--- config.mk ---
export PLATFORM = ihp-sg13g2
export DESIGN_NAME = qdma_target
export DESIGN_NICKNAME = d
export VERILOG_FILES = /design/src/rtl/qdma_target.sv
export SDC_FILE = /design/constraint.sdc
export NUM_CORES = 1
export LEC_CHECK = 0
export BUFFER_PORTS_ARGS = -buffer_cell sg13g2_buf_1
export CELL_PAD_IN_SITES_DETAIL_PLACEMENT = 0
export CELL_PAD_IN_SITES_GLOBAL_PLACEMENT = 1
export CORE_UTILIZATION = 25
export DETAILED_ROUTE_END_ITERATION = 6
export GPL_ROUTABILITY_DRIVEN = 0
export PLACE_DENSITY = 0.62
export RECOVER_POWER = 25
export SYNTH_ARGS = -nofsm -noshare
export SYNTH_HDL_FRONTEND = slang
export SYNTH_SLANG_ARGS = --single-unit
--- constraint.sdc ---
create_clock -name clk_i -period 1.4 [get_ports clk_i]
set_input_delay 0.14 -clock clk_i [delete_from_list [all_inputs] [get_ports clk_i]]
set_output_delay 0.14 -clock clk_i [all_outputs]
set_load 0.02 [all_outputs]
--- src/rtl/qdma_target.sv ---
// qdma_target: DMA responder granting the controller bus and running word accesses on a wishbone memory port with NXM timeout (clk_i, rst_ni, cpu_busy_i, dma_* controller side, mem_* memory side, nxm_o/nxm_clr_i, xfer_cnt_o)
module qdma_target #(
  parameter int TIMEOUT = 64
) (
  input  logic        clk_i,
  input  logic        rst_ni,
  input  logic        cpu_busy_i,
  input  logic        dma_req_i,
  output logic        dma_gnt_o,
  input  logic [21:0] dma_adr_i,
  input  logic [15:0] dma_dat_i,
  output logic [15:0] dma_dat_o,
  input  logic        dma_stb_i,
  input  logic        dma_we_i,
  output logic        dma_ack_o,
  output logic [20:0] mem_adr_o,
  output logic [15:0] mem_dat_o,
  input  logic [15:0] mem_dat_i,
  output logic        mem_cyc_o,
  output logic        mem_stb_o,
  output logic        mem_we_o,
  output logic [1:0]  mem_sel_o,
  input  logic        mem_ack_i,
  output logic        nxm_o,
  input  logic        nxm_clr_i,
  output logic [15:0] xfer_cnt_o
);
  typedef enum logic [1:0] {IDLE, GRANT, ACCESS, ACK} state_t;
  state_t state, state_n;
  logic [7:0] tmo;
  logic [20:0] adr_q;
  logic [15:0] dat_q;
  logic we_q;
  logic acc, timeout;
  assign acc = state == ACCESS;
  assign timeout = tmo == 8'(TIMEOUT - 1);
  always_comb begin
    state_n = state;
    dma_gnt_o = state != IDLE;
    dma_ack_o = state == ACK;
    mem_cyc_o = acc;
    mem_stb_o = acc;
    mem_sel_o = {2{acc}};
    mem_we_o = acc & we_q;
    mem_adr_o = adr_q;
    mem_dat_o = dat_q;
    unique case (state)
      IDLE:    state_n = dma_req_i && !cpu_busy_i ? GRANT : IDLE;
      GRANT:   state_n = dma_stb_i ? ACCESS : dma_req_i ? GRANT : IDLE;
      ACCESS:  state_n = mem_ack_i || timeout ? ACK : ACCESS;
      default: state_n = dma_stb_i ? ACK : dma_req_i ? GRANT : IDLE;
    endcase
  end
  always_ff @(posedge clk_i or negedge rst_ni) begin
    if (!rst_ni) begin
      state <= IDLE;
      tmo <= '0;
      adr_q <= '0;
      dat_q <= '0;
      we_q <= 1'b0;
      dma_dat_o <= '0;
      nxm_o <= 1'b0;
      xfer_cnt_o <= '0;
    end else begin
      state <= state_n;
      tmo <= acc ? tmo + 8'd1 : 8'd0;
      if (state == GRANT && dma_stb_i) begin
        adr_q <= dma_adr_i[21:1];
        dat_q <= dma_dat_i;
        we_q <= dma_we_i;
      end
      // a late ack in the final timeout cycle still wins over NXM
      if (acc && (mem_ack_i ? !we_q : timeout))
        dma_dat_o <= mem_ack_i ? mem_dat_i : 16'd0;
      nxm_o <= (acc && timeout && !mem_ack_i) || (nxm_o && !nxm_clr_i);
      if (state == ACK && !dma_stb_i)
        xfer_cnt_o <= xfer_cnt_o + 16'd1;
    end
  end
endmodule

==> flow_summary.yaml, run 1 <==
timing:
  pins_over_their_fanout_limit: 1
  setup-violations-final: 0
  fin_crit_ns: 1.24
  final-max-slew-violation-count: 0
  fin_worst_hold_slack_ns: 0.0285
  maximum_operating_frequency_ghz: 0.810
  grt_setup_unrepaired: "false"
  finClkSkew_ns: 0.00361
  relSlewSlack_pct: 87.0
  share_of_the_clock_period_used_by_the_worst_path_after_layout_pct: 88.2
  final_hold_viol_count: 0
  worst_pin_slew_ns: 0.325
  finalSetupTns_ns: 0
pwr:
  comb_power_share_pct: 24.5
  power_switching_uw: 2480
  p_leak_uw: 1.10
  share_clk_of_total_power_pct: 26.4
  power.ir.vdd_worst_mv: 14.7
  sw_frac_of_total_pct: 25.9
  internal_power_uw: 7070
  sequentialPowerShare_pct: 49.1
  power_per_cell_area_nw_per_um2: 1130
  power_uw: 9540
die:
  die_h_um: 195
  tap_cells: 0
  floorplan.rows: 42
  initial_cell_density_of_the_core_pct: 25.3
  floorplan.io_pins: 139
  die_area_um2: 38200
  design.core.area_um2: 25400
  die_width_um: 195
grt:
  number_of_antenna_violations_at_the_first_check_in_global_routing: 0
  wire_length_of_the_first_global_routing_pass_um: 20900
  globalRouteTotalUtil_pct: 4.95
  grt_start_max_net_pins: 17
  first_global_vias: 3000
  overflow_left_after_global_routing: 0
setup_path:
  setup.worst_path.class: "flip-flop to flip-flop"
  worst_setup_path_end_kind: "flip-flop"
  critPathSlowestCell: "sg13g2_and4_2"
  critPathMaxStageDelay_ns: 0.24
  cp_max_fo: 5
  critPathRequiredTime_ns: 1.57
  reg2regPathDepth: 5
  crit_path_start_kind: "flip-flop"
  worstPathCellList: "and4_2 > nand4_1 > a21oi_2 > buf_1 > o21ai_1"
  crit_path_arrival_time_ns: 1.41
final_layout:
  drive_above_1_share_pct: 5.33
  diodes_inserted: 0
  multi_input_comb_area_um2: 2110
  area_growth_pct: 31.0
  ff_latch_area_um2: 3970
  fin_util_pct: 33.2
  nFillCells: 1671
  final_net_count: 556
drt:
  via_per_inst: 5.23
  route.vias.total: 2650
  drt_iter0_markers: 62
  drc: 0
  routed_wire_length_per_instance_um: 26.7
  finalWirelength_um: 13500
  count_of_antenna_violating_nets_left_after_detailed_routing: 0
  drt_pass1_iterations: 4
worst_hold_path:
  hold_path_depth: 2
  hp-class: "primary input to flip-flop"
synth:
  synth_ff_type: "sg13g2_dfrbpq_1"
  leading_area_contributor_after_synthesis: "sg13g2_dfrbpq_1"
  synth_area_leaders: "sg13g2_dfrbpq_1 62%, sg13g2_mux2_1 11%, sg13g2_o21ai_1 4.7%"
  synth_fp_nets: 377
  synth.distinct_cells: 27
  synth.ff_latch_count: 81
  average_cell_area_after_synthesis_um2: 20.4
  post_synth_instance_area_um2: 6430
  synth_top_area_share_pct: 61.7
  yosysSeqAreaShare_pct: 61.7
  ys.warnings.count: 1
  synthCells: 315
placed_design:
  number_of_port_buffers: 137
  post-dp-hpwl_um: 10800
clock_tree:
  ctsHoldBuffers: 0
  cts.htree.levels: 4
  clock_buffers_created_by_tritoncts: 17
  clock_path_buffers: 2
  cts_root_buffer: "sg13g2_buf_8"
  cts.sink_count: 81
  clkSlewWorstSetupHoldPaths_ns: 0.03
  cts_tree: "done"
  clock_latency_of_the_later_clocked_register_in_the_worst_skew_pair_ns: 0.30
job:
  drv_cap: 0
outcome:
  status: "finished, violations left"
  violations: "max-fanout violations"
## cell usage after synthesis (all sizes together), types with 2 or more instances
library cell  count
dfrbpq           81
inv              38
mux2             38
o21ai            33
and2             18
nor3             18
buf              17
xnor2            14
nor2             13
nand2             9
xor2              9
nand3             6
nand4             5
nand2b            4
a21oi             2
nand3b            2
nor4              2
## state kept, by name, summed over array words and instances, names as in the netlist
name / flops
tmo: 8
dma_dat_o: 16
xfer_cnt_o: 16
mem_dat_o: 16
state: 2
mem_adr_o: 21
nxm_o: 1
we_q: 1
## cell type report
type / count / area share (%)
multi-input combinational: 179 / 25.1
inverter: 38 / 2.46
clock inverter: 15 / 0.970
timing repair buffer: 177 / 15.5
clock buffer: 17 / 8.90
sequential: 81 / 47.1
## cells in the final DEF (no fill, tap or decap), types with 3 or more instances in the layout
cell type	netlist	routed
sg13g2_buf_1	13	171
sg13g2_dfrbpq_1	81	81
sg13g2_inv_1	38	53
sg13g2_mux2_1	38	38
sg13g2_o21ai_1	33	33
sg13g2_and2_1	18	18
sg13g2_nor3_1	18	18
sg13g2_buf_16	0	16
sg13g2_xnor2_1	14	14
sg13g2_nor2_1	13	13
sg13g2_xor2_1	9	9
sg13g2_nand2_1	9	9
sg13g2_nand3_1	6	6
sg13g2_nand4_1	5	5
sg13g2_buf_2	3	5
sg13g2_nand2b_1	4	3
## per-stage QoR
stage / setup WS (ns) / instances / cell area (µm²)
final: 0.165 / 507 / 8420
after global routing: 0.0349 / 507 / 8420
after CTS: 0.0377 / 507 / 8470
after detailed placement: 0.157 / 475 / 7640
after global placement: 0.190 / 475 / 7640
after floorplan: 0.342 / 315 / 6430
## kinds of logic after synthesis
logic type                synth area share (%)
buffers and inverters                     5.48
and+or+nand+nor                           11.7
DFF                                       61.7
AOI/OAI and AO/OA                         5.19
muxes                                     10.7
xor gates and xnor gates                  5.19
## critical path: cells and delay by family (launching register included)
| family | cells | cell delay, ns |
|---|---|---|
| buf+inv | 1 | 0.19 |
| flops | 1 | 0.22 |
| compound gates | 2 | 0.28 |
| simple gates | 2 | 0.43 |
## power by group through the flow
stage | clock (µW) | sequential [µW] | combinational (µW)
3_5_place_dp | 0 | 4710 | 2410
5_1_grt | 2700 | 4780 | 2580
2_1_floorplan | 0 | 5120 | 1070
4_1_cts | 2600 | 4700 | 2400
3_3_place_gp | 0 | 4690 | 2380
6_report | 2520 | 4690 | 2330
## timing repair
action                                  CTS  global route
endpoints found under the setup margin    0             4
resized for setup                         0             1
setup buffers                             0             0
## metal layers
layer   routed length, µm  GRT usage (%)
Metal5                  0              0
Metal3               6710           8.85
Metal2               6770           11.2
Metal4                 70              0
## path summary, 6_finish.rpt
check                                             endpoint                       start  slack [ns]
worst max-delay path              dma_dat_o[2]$_DFFE_PN0P_            tmo[0]$_DFF_PN0_        0.16
worst min-delay path              mem_dat_o[4]$_DFFE_PN0P_                dma_dat_i[4]        0.03
worst max register to register    dma_dat_o[2]$_DFFE_PN0P_            tmo[0]$_DFF_PN0_        0.16
worst min register to register  xfer_cnt_o[15]$_DFFE_PN0P_  xfer_cnt_o[15]$_DFFE_PN0P_        0.27
max in group asynchronous               state[1]$_DFF_PN0_                      rst_ni        0.58
min in group asynchronous        mem_adr_o[14]$_DFFE_PN0P_                      rst_ni        0.18
Note: power is estimated with default switching activity, not from simulation.
==> run 2: changes to the inputs <==
--- a/config.mk
+++ b/config.mk
@@ -8,10 +8,10 @@
 export BUFFER_PORTS_ARGS = -buffer_cell sg13g2_buf_1
 export CELL_PAD_IN_SITES_DETAIL_PLACEMENT = 0
 export CELL_PAD_IN_SITES_GLOBAL_PLACEMENT = 1
-export CORE_UTILIZATION = 25
+export CORE_UTILIZATION = 40
 export DETAILED_ROUTE_END_ITERATION = 6
 export GPL_ROUTABILITY_DRIVEN = 0
-export PLACE_DENSITY = 0.62
+export PLACE_DENSITY = 0.88
 export RECOVER_POWER = 25
 export SYNTH_ARGS = -nofsm -noshare
 export SYNTH_HDL_FRONTEND = slang
==> flow_summary.yaml, run 2 (synthesis results as in run 1) <==
job:
  drv_cap: 0
drt:
  finalWirelength_um: 13400
  drt_pass1_iterations: 4
  via_per_inst: 5.30
  drt_iter0_markers: 95
  count_of_antenna_violating_nets_left_after_detailed_routing: 0
  drc: 0
  route.vias.total: 2846
  routed_wire_length_per_instance_um: 25.0
outcome:
  status: "finished, violations left"
  violations: "max-fanout violations"
timing:
  worst_pin_slew_ns: 0.303
  maximum_operating_frequency_ghz: 0.799
  fin_crit_ns: 1.25
  finalSetupTns_ns: 0
  finClkSkew_ns: 0.00166
  share_of_the_clock_period_used_by_the_worst_path_after_layout_pct: 89.4
  final_hold_viol_count: 0
  pins_over_their_fanout_limit: 1
  setup-violations-final: 0
  final-max-slew-violation-count: 0
  grt_setup_unrepaired: "false"
  relSlewSlack_pct: 87.9
final_layout:
  layout.cells.most_common_list: "167 x sg13g2_buf_1, 81 x sg13g2_dfrbpq_1, 52 x sg13g2_inv_1, 38 x sg13g2_mux2_1, 37 x sg13g2_dlygate4sd3_1"
  nFillCells: 856
  area_growth_pct: 34.0
  final_common_cell: "sg13g2_buf_1"
  largest_register_ff_count: 21
  final_net_count: 586
  diodes_inserted: 0
  post_layout_nonfiller_instances: 537
  drive_above_1_share_pct: 4.47
clock_tree:
  clock_latency_of_the_later_clocked_register_in_the_worst_skew_pair_ns: 0.33
  clock_path_buffers: 2
  cts_tree: "done"
  clock_buffers_created_by_tritoncts: 17
  cts_root_buffer: "sg13g2_buf_4"
  cts.htree.levels: 4
  cts.sink_count: 81
  clkSlewWorstSetupHoldPaths_ns: 0.04
pwr:
  sequentialPowerShare_pct: 54.7
  share_clk_of_total_power_pct: 17.8
  power_per_cell_area_nw_per_um2: 998
  p_leak_uw: 0.501
  internal_power_uw: 6250
  sw_frac_of_total_pct: 27.3
  power_switching_uw: 2350
  comb_power_share_pct: 27.5
  power.ir.vdd_worst_mv: 14.2
grt:
  wire_length_of_the_first_global_routing_pass_um: 21200
  globalRouteTotalUtil_pct: 7.18
  number_of_antenna_violations_at_the_first_check_in_global_routing: 0
  overflow_left_after_global_routing: 0
  first_global_vias: 3098
  grt_start_max_net_pins: 17
placed_design:
  placedCellCount: 468
  number_of_port_buffers: 137
  post-dp-hpwl_um: 9910
setup_path:
  worst_r2r_startpoint: "state[1]$_DFF_PN0_"
  crit_path_start_kind: "flip-flop"
  reg2regPathDepth: 4
  critPathRequiredTime_ns: 1.26
  worst_setup_path_end_kind: "output pin"
  reg_to_reg_endpoint: "xfer_cnt_o[5]$_DFFE_PN0P_"
  ff2ff_setup_slack_ns: 0.22
  crit_path_arrival_time_ns: 1.11
  cp_max_fo: 7
  setup.worst_path.class: "flip-flop to output pin"
worst_hold_path:
  hold-path-endpoint: "mem_adr_o[13]$_DFFE_PN0P_"
  timing.hold.worst.start: "dma_adr_i[14]"
  hp-class: "primary input to flip-flop"
  hold_path_depth: 2
die:
  floorplan.io_pins: 139
  die_h_um: 162
  die_width_um: 162
  design.core.area_um2: 15700
  tap_cells: 0
  floorplan.rows: 33
  die_area_um2: 26200
  initial_cell_density_of_the_core_pct: 40.8
-- run 2: cell count changes in the layout (fill, tap and decap cells not counted), sizes merged --
| cell | before | now |
|---|---|---|
| dlygate4sd3 | 0 | 37 |
| buf | 194 | 187 |
-- run 2: stage by stage --
| stage | setup WS [ns] | total power (µW) | hold WS [ns] | area (µm²) | util [%] |
|---|---|---|---|---|---|
| 2_1_floorplan | 0.342 | 6190 | 0.237 | 6430 | - |
| 3_3_place_gp | 0.256 | 7010 | 0.265 | 7580 | 48.1 |
| 3_5_place_dp | 0.231 | 7070 | 0.271 | 7580 | 48.1 |
| 4_1_cts | 0.0601 | 8670 | 0.00118 | 8620 | 54.7 |
| 5_1_grt | 0.0380 | 9050 | 0.00462 | 8610 | 54.7 |
| 6_report | 0.148 | 8600 | 0.0177 | 8610 | 54.7 |
-- run 2: worst max-delay path, stage by stage (launching register included) --
cell and delay [ns]:
sg13g2_dfrbpq_1 0.23, sg13g2_nand2b_1 0.21, sg13g2_inv_2 0.12, sg13g2_and2_1 0.11, sg13g2_buf_1 0.12
-- run 2: what timing repair did --
item,CTS,global route
setup buffers,0,0
endpoints found under the setup margin,0,1
endpoints found under the hold margin,35,2
hold buffers,35,2
gates resized for setup,0,1
-- run 2: power by group through the flow --
stage	clock network [µW]	logic [µW]	registers, µW
floorplan	0	1070	5120
global placement	0	2300	4710
detailed placement	0	2340	4730
CTS	1560	2380	4720
global route	1660	2590	4790
finish	1530	2370	4700
-- run 2: worst max path at each step --
stage,startpoint,to,slack [ns],cells past startpoint
floorplan,tmo[0]$_DFF_PN0_,dma_dat_o[10]$_DFFE_PN0P_,0.34,5
global placement,tmo[0]$_DFF_PN0_,dma_dat_o[2]$_DFFE_PN0P_,0.26,5
detailed placement,state[0]$_DFF_PN0_,xfer_cnt_o[5]$_DFFE_PN0P_,0.23,4
CTS,state[0]$_DFF_PN0_,mem_we_o,0.06,4
global route,state[1]$_DFF_PN0_,mem_we_o,0.04,4
finish,state[1]$_DFF_PN0_,mem_we_o,0.15,4
-- run 2: cell type report --
class / count / area [µm²] / share of cell area [%]
Sequential cell: 81 / 3970 / 46.1
Multi-Input combinational cell: 179 / 2110 / 24.5
Timing Repair Buffer: 207 / 1860 / 21.6
Clock buffer: 17 / 392 / 4.55
Inverter: 38 / 209 / 2.42
Clock inverter: 15 / 81.6 / 0.948
-- run 2: layer usage --
metal	routed length, µm	GRT usage (%)	share of wire (%)	vias to the layer above
Metal4	76	0	0.57	0
Metal2	7550	18.7	56	1298
Metal1	-	-	-	1530
Metal5	0	0	0	-
Metal3	5810	10.9	43	18
==> run 3: changes to the inputs <==
--- a/config.mk
+++ b/config.mk
@@ -11,8 +11,10 @@
 export CORE_UTILIZATION = 40
 export DETAILED_ROUTE_END_ITERATION = 6
 export GPL_ROUTABILITY_DRIVEN = 0
+export GPL_TIMING_DRIVEN = 0
 export PLACE_DENSITY = 0.88
 export RECOVER_POWER = 25
 export SYNTH_ARGS = -nofsm -noshare
 export SYNTH_HDL_FRONTEND = slang
 export SYNTH_SLANG_ARGS = --single-unit
+export TNS_END_PERCENT = 10
==> flow_summary.yaml, run 3 (synthesis results as in run 1) <==
pwr:
  comb_power_share_pct: 28.6
  power.ir.vdd_worst_mv: 12.1
  sw_frac_of_total_pct: 27.5
  power_per_cell_area_nw_per_um2: 995
  power_switching_uw: 2390
  p_leak_uw: 0.498
  sequentialPowerShare_pct: 54.0
  share_clk_of_total_power_pct: 17.4
  internal_power_uw: 6310
drt:
  drc: 0
  via_per_inst: 5.43
  count_of_antenna_violating_nets_left_after_detailed_routing: 0
  wirelength_metal2_um: 7690
  drt_pass1_iterations: 4
  amount_of_wire_on_metal3_after_detailed_routing_um: 6370
  routed_wire_length_per_instance_um: 26.1
  routed-wl-metal4_um: 278
  drt_iter0_markers: 109
  finalWirelength_um: 14300
  route.vias.total: 2986
setup_path:
  critPathSlowestCell: "sg13g2_dfrbpq_1"
  worst_setup_path_end_kind: "flip-flop"
  worst_r2r_startpoint: "state[0]$_DFF_PN0_"
  cp-endpoint: "mem_adr_o[4]$_DFFE_PN0P_"
  crit_path_arrival_time_ns: 1.49
  reg2regPathDepth: 7
  crit_path_start_kind: "flip-flop"
  worstPathCellList: "nand2_1 > nor2_1 > buf_2 > buf_4 > buf_2 > buf_2 > mux2_1"
  setup.worst_path.class: "flip-flop to flip-flop"
  critPathMaxStageDelay_ns: 0.23
  ff2ff_setup_slack_ns: 0.13
  path_common_cell: "sg13g2_buf_2"
  cp_max_fo: 8
  critPathRequiredTime_ns: 1.61
  setup.worst_path.start: "state[0]$_DFF_PN0_"
  reg_to_reg_endpoint: "mem_adr_o[4]$_DFFE_PN0P_"
timing:
  final-max-slew-violation-count: 0
  fin_worst_hold_slack_ns: 0.0236
  share_of_the_clock_period_used_by_the_worst_path_after_layout_pct: 90.9
  worst_pin_slew_ns: 0.332
  setup-violations-final: 0
  pins_over_their_fanout_limit: 1
  grt_setup_unrepaired: "false"
  fin_crit_ns: 1.27
  final_hold_viol_count: 0
  relSlewSlack_pct: 86.8
  finClkSkew_ns: 0.00345
  maximum_operating_frequency_ghz: 0.786
grt:
  overflow_left_after_global_routing: 0
  number_of_antenna_violations_at_the_first_check_in_global_routing: 0
  grt_start_max_net_pins: 17
  first_global_vias: 3255
  globalRouteTotalUtil_pct: 7.68
  wire_length_of_the_first_global_routing_pass_um: 22500
placed_design:
  placed_cell_area_um2: 7600
  number_of_port_buffers: 136
  post-dp-hpwl_um: 10200
worst_hold_path:
  hp-class: "primary input to flip-flop"
  timing.hold.worst.start: "dma_req_i"
final_layout:
  largest_register_ff_count: 21
  final_net_count: 599
  area_growth_pct: 36.1
  diodes_inserted: 0
  final_common_cell: "sg13g2_buf_1"
  layout.cells.most_common_list: "170 x sg13g2_buf_1, 81 x sg13g2_dfrbpq_1, 52 x sg13g2_inv_1, 39 x sg13g2_dlygate4sd3_1, 38 x sg13g2_mux2_1"
  drive_above_1_share_pct: 5.82
  layout.cell_area.non_filler_um2: 8750
  nFillCells: 838
die:
  tap_cells: 0
  floorplan.rows: 33
  die_h_um: 162
  initial_cell_density_of_the_core_pct: 40.8
  design.core.area_um2: 15700
  die_width_um: 162
  die_area_um2: 26200
  floorplan.io_pins: 139
clock_tree:
  cts_tree: "done"
  clock_buffers_created_by_tritoncts: 17
  cts.htree.levels: 4
  clkSlewWorstSetupHoldPaths_ns: 0.03
  cts_root_buffer: "sg13g2_buf_4"
  cts.sink_count: 81
  clock_path_buffers: 2
  clock_latency_of_the_later_clocked_register_in_the_worst_skew_pair_ns: 0.33
outcome:
  violations: "max-fanout violations"
  status: "finished, violations left"
job:
  drv_cap: 0
-- run 3: changes by cell type in the layout (fill, tap and decap cells not counted) --
cell / previous run / this run
sg13g2_buf_2: 2 / 9
sg13g2_dlygate4sd3_1: 37 / 39
sg13g2_buf_1: 167 / 170
sg13g2_buf_4: 1 / 2
-- run 3: layout make-up --
cell class	count	area (µm²)	area share, %
clock buffer	17	392	4.48
clock inverter	15	81.6	0.933
buffer	17	149	1.70
multi-input combinational	179	2110	24.1
sequential	81	3970	45.4
timing repair buffer	203	1840	21.1
inverter	38	209	2.39
-- run 3: layer usage --
metal | global-route usage, % | share of wire [%] | vias up
Metal1 | - | - | 1558
Metal2 | 19.7 | 54 | 1366
Metal3 | 11.9 | 44 | 58
Metal4 | 0 | 1.9 | 4
Metal5 | 0 | 0.056 | -
-- run 3: how the worst min path moves through the flow --
stage,endpoint,slack [ns],depth (start not counted)
floorplan,dma_dat_o[0]$_DFFE_PN0P_,0.24,0
global placement,xfer_cnt_o[15]$_DFFE_PN0P_,0.26,1
detailed placement,xfer_cnt_o[15]$_DFFE_PN0P_,0.28,1
CTS,state[0]$_DFF_PN0_,0.008,3
global route,state[0]$_DFF_PN0_,0.009,3
finish,state[0]$_DFF_PN0_,0.02,3
-- run 3: timing repair --
item,4_1_cts,5_1_grt
gates cloned,0,0
endpoints found under the setup margin,24,28
pin swaps,1,1
hold endpoints to repair,39,0
hold buffers,39,0
setup buffers,0,2
resized for setup,3,6
-- run 3: metrics by stage --
| stage | cells | power (µW) | util [%] | TNS [ns] | worst slack, ns |
|---|---|---|---|---|---|
| 6_report | 550 | 8700 | 55.5 | 0 | 0.127 |
| 3_5_place_dp | 477 | 7110 | 48.3 | -1.68 | -0.0891 |
| 3_3_place_gp | 451 | 7010 | 47.1 | -67.06 | -0.861 |
| 2_1_floorplan | 315 | 6190 | - | 0 | 0.342 |
| 4_1_cts | 548 | 8730 | 55.4 | 0 | 0.00217 |
| 5_1_grt | 550 | 9160 | 55.5 | 0 | 0.00621 |
-- run 3: critical path: cells and delay by family (launching register included) --
family / cells / cell delay [ns]
flops: 1 / 0.23
mux: 1 / 0.20
buf+inv: 4 / 0.53
simple gates: 2 / 0.20
-- run 3: power groups by stage --
stage	Combinational, µW	Clock [µW]	Sequential, µW
after global placement	2300	0	4710
after global routing	2720	1660	4780
after floorplan	1070	0	5120
after detailed placement	2400	0	4710
after CTS	2470	1560	4700
final	2490	1510	4700
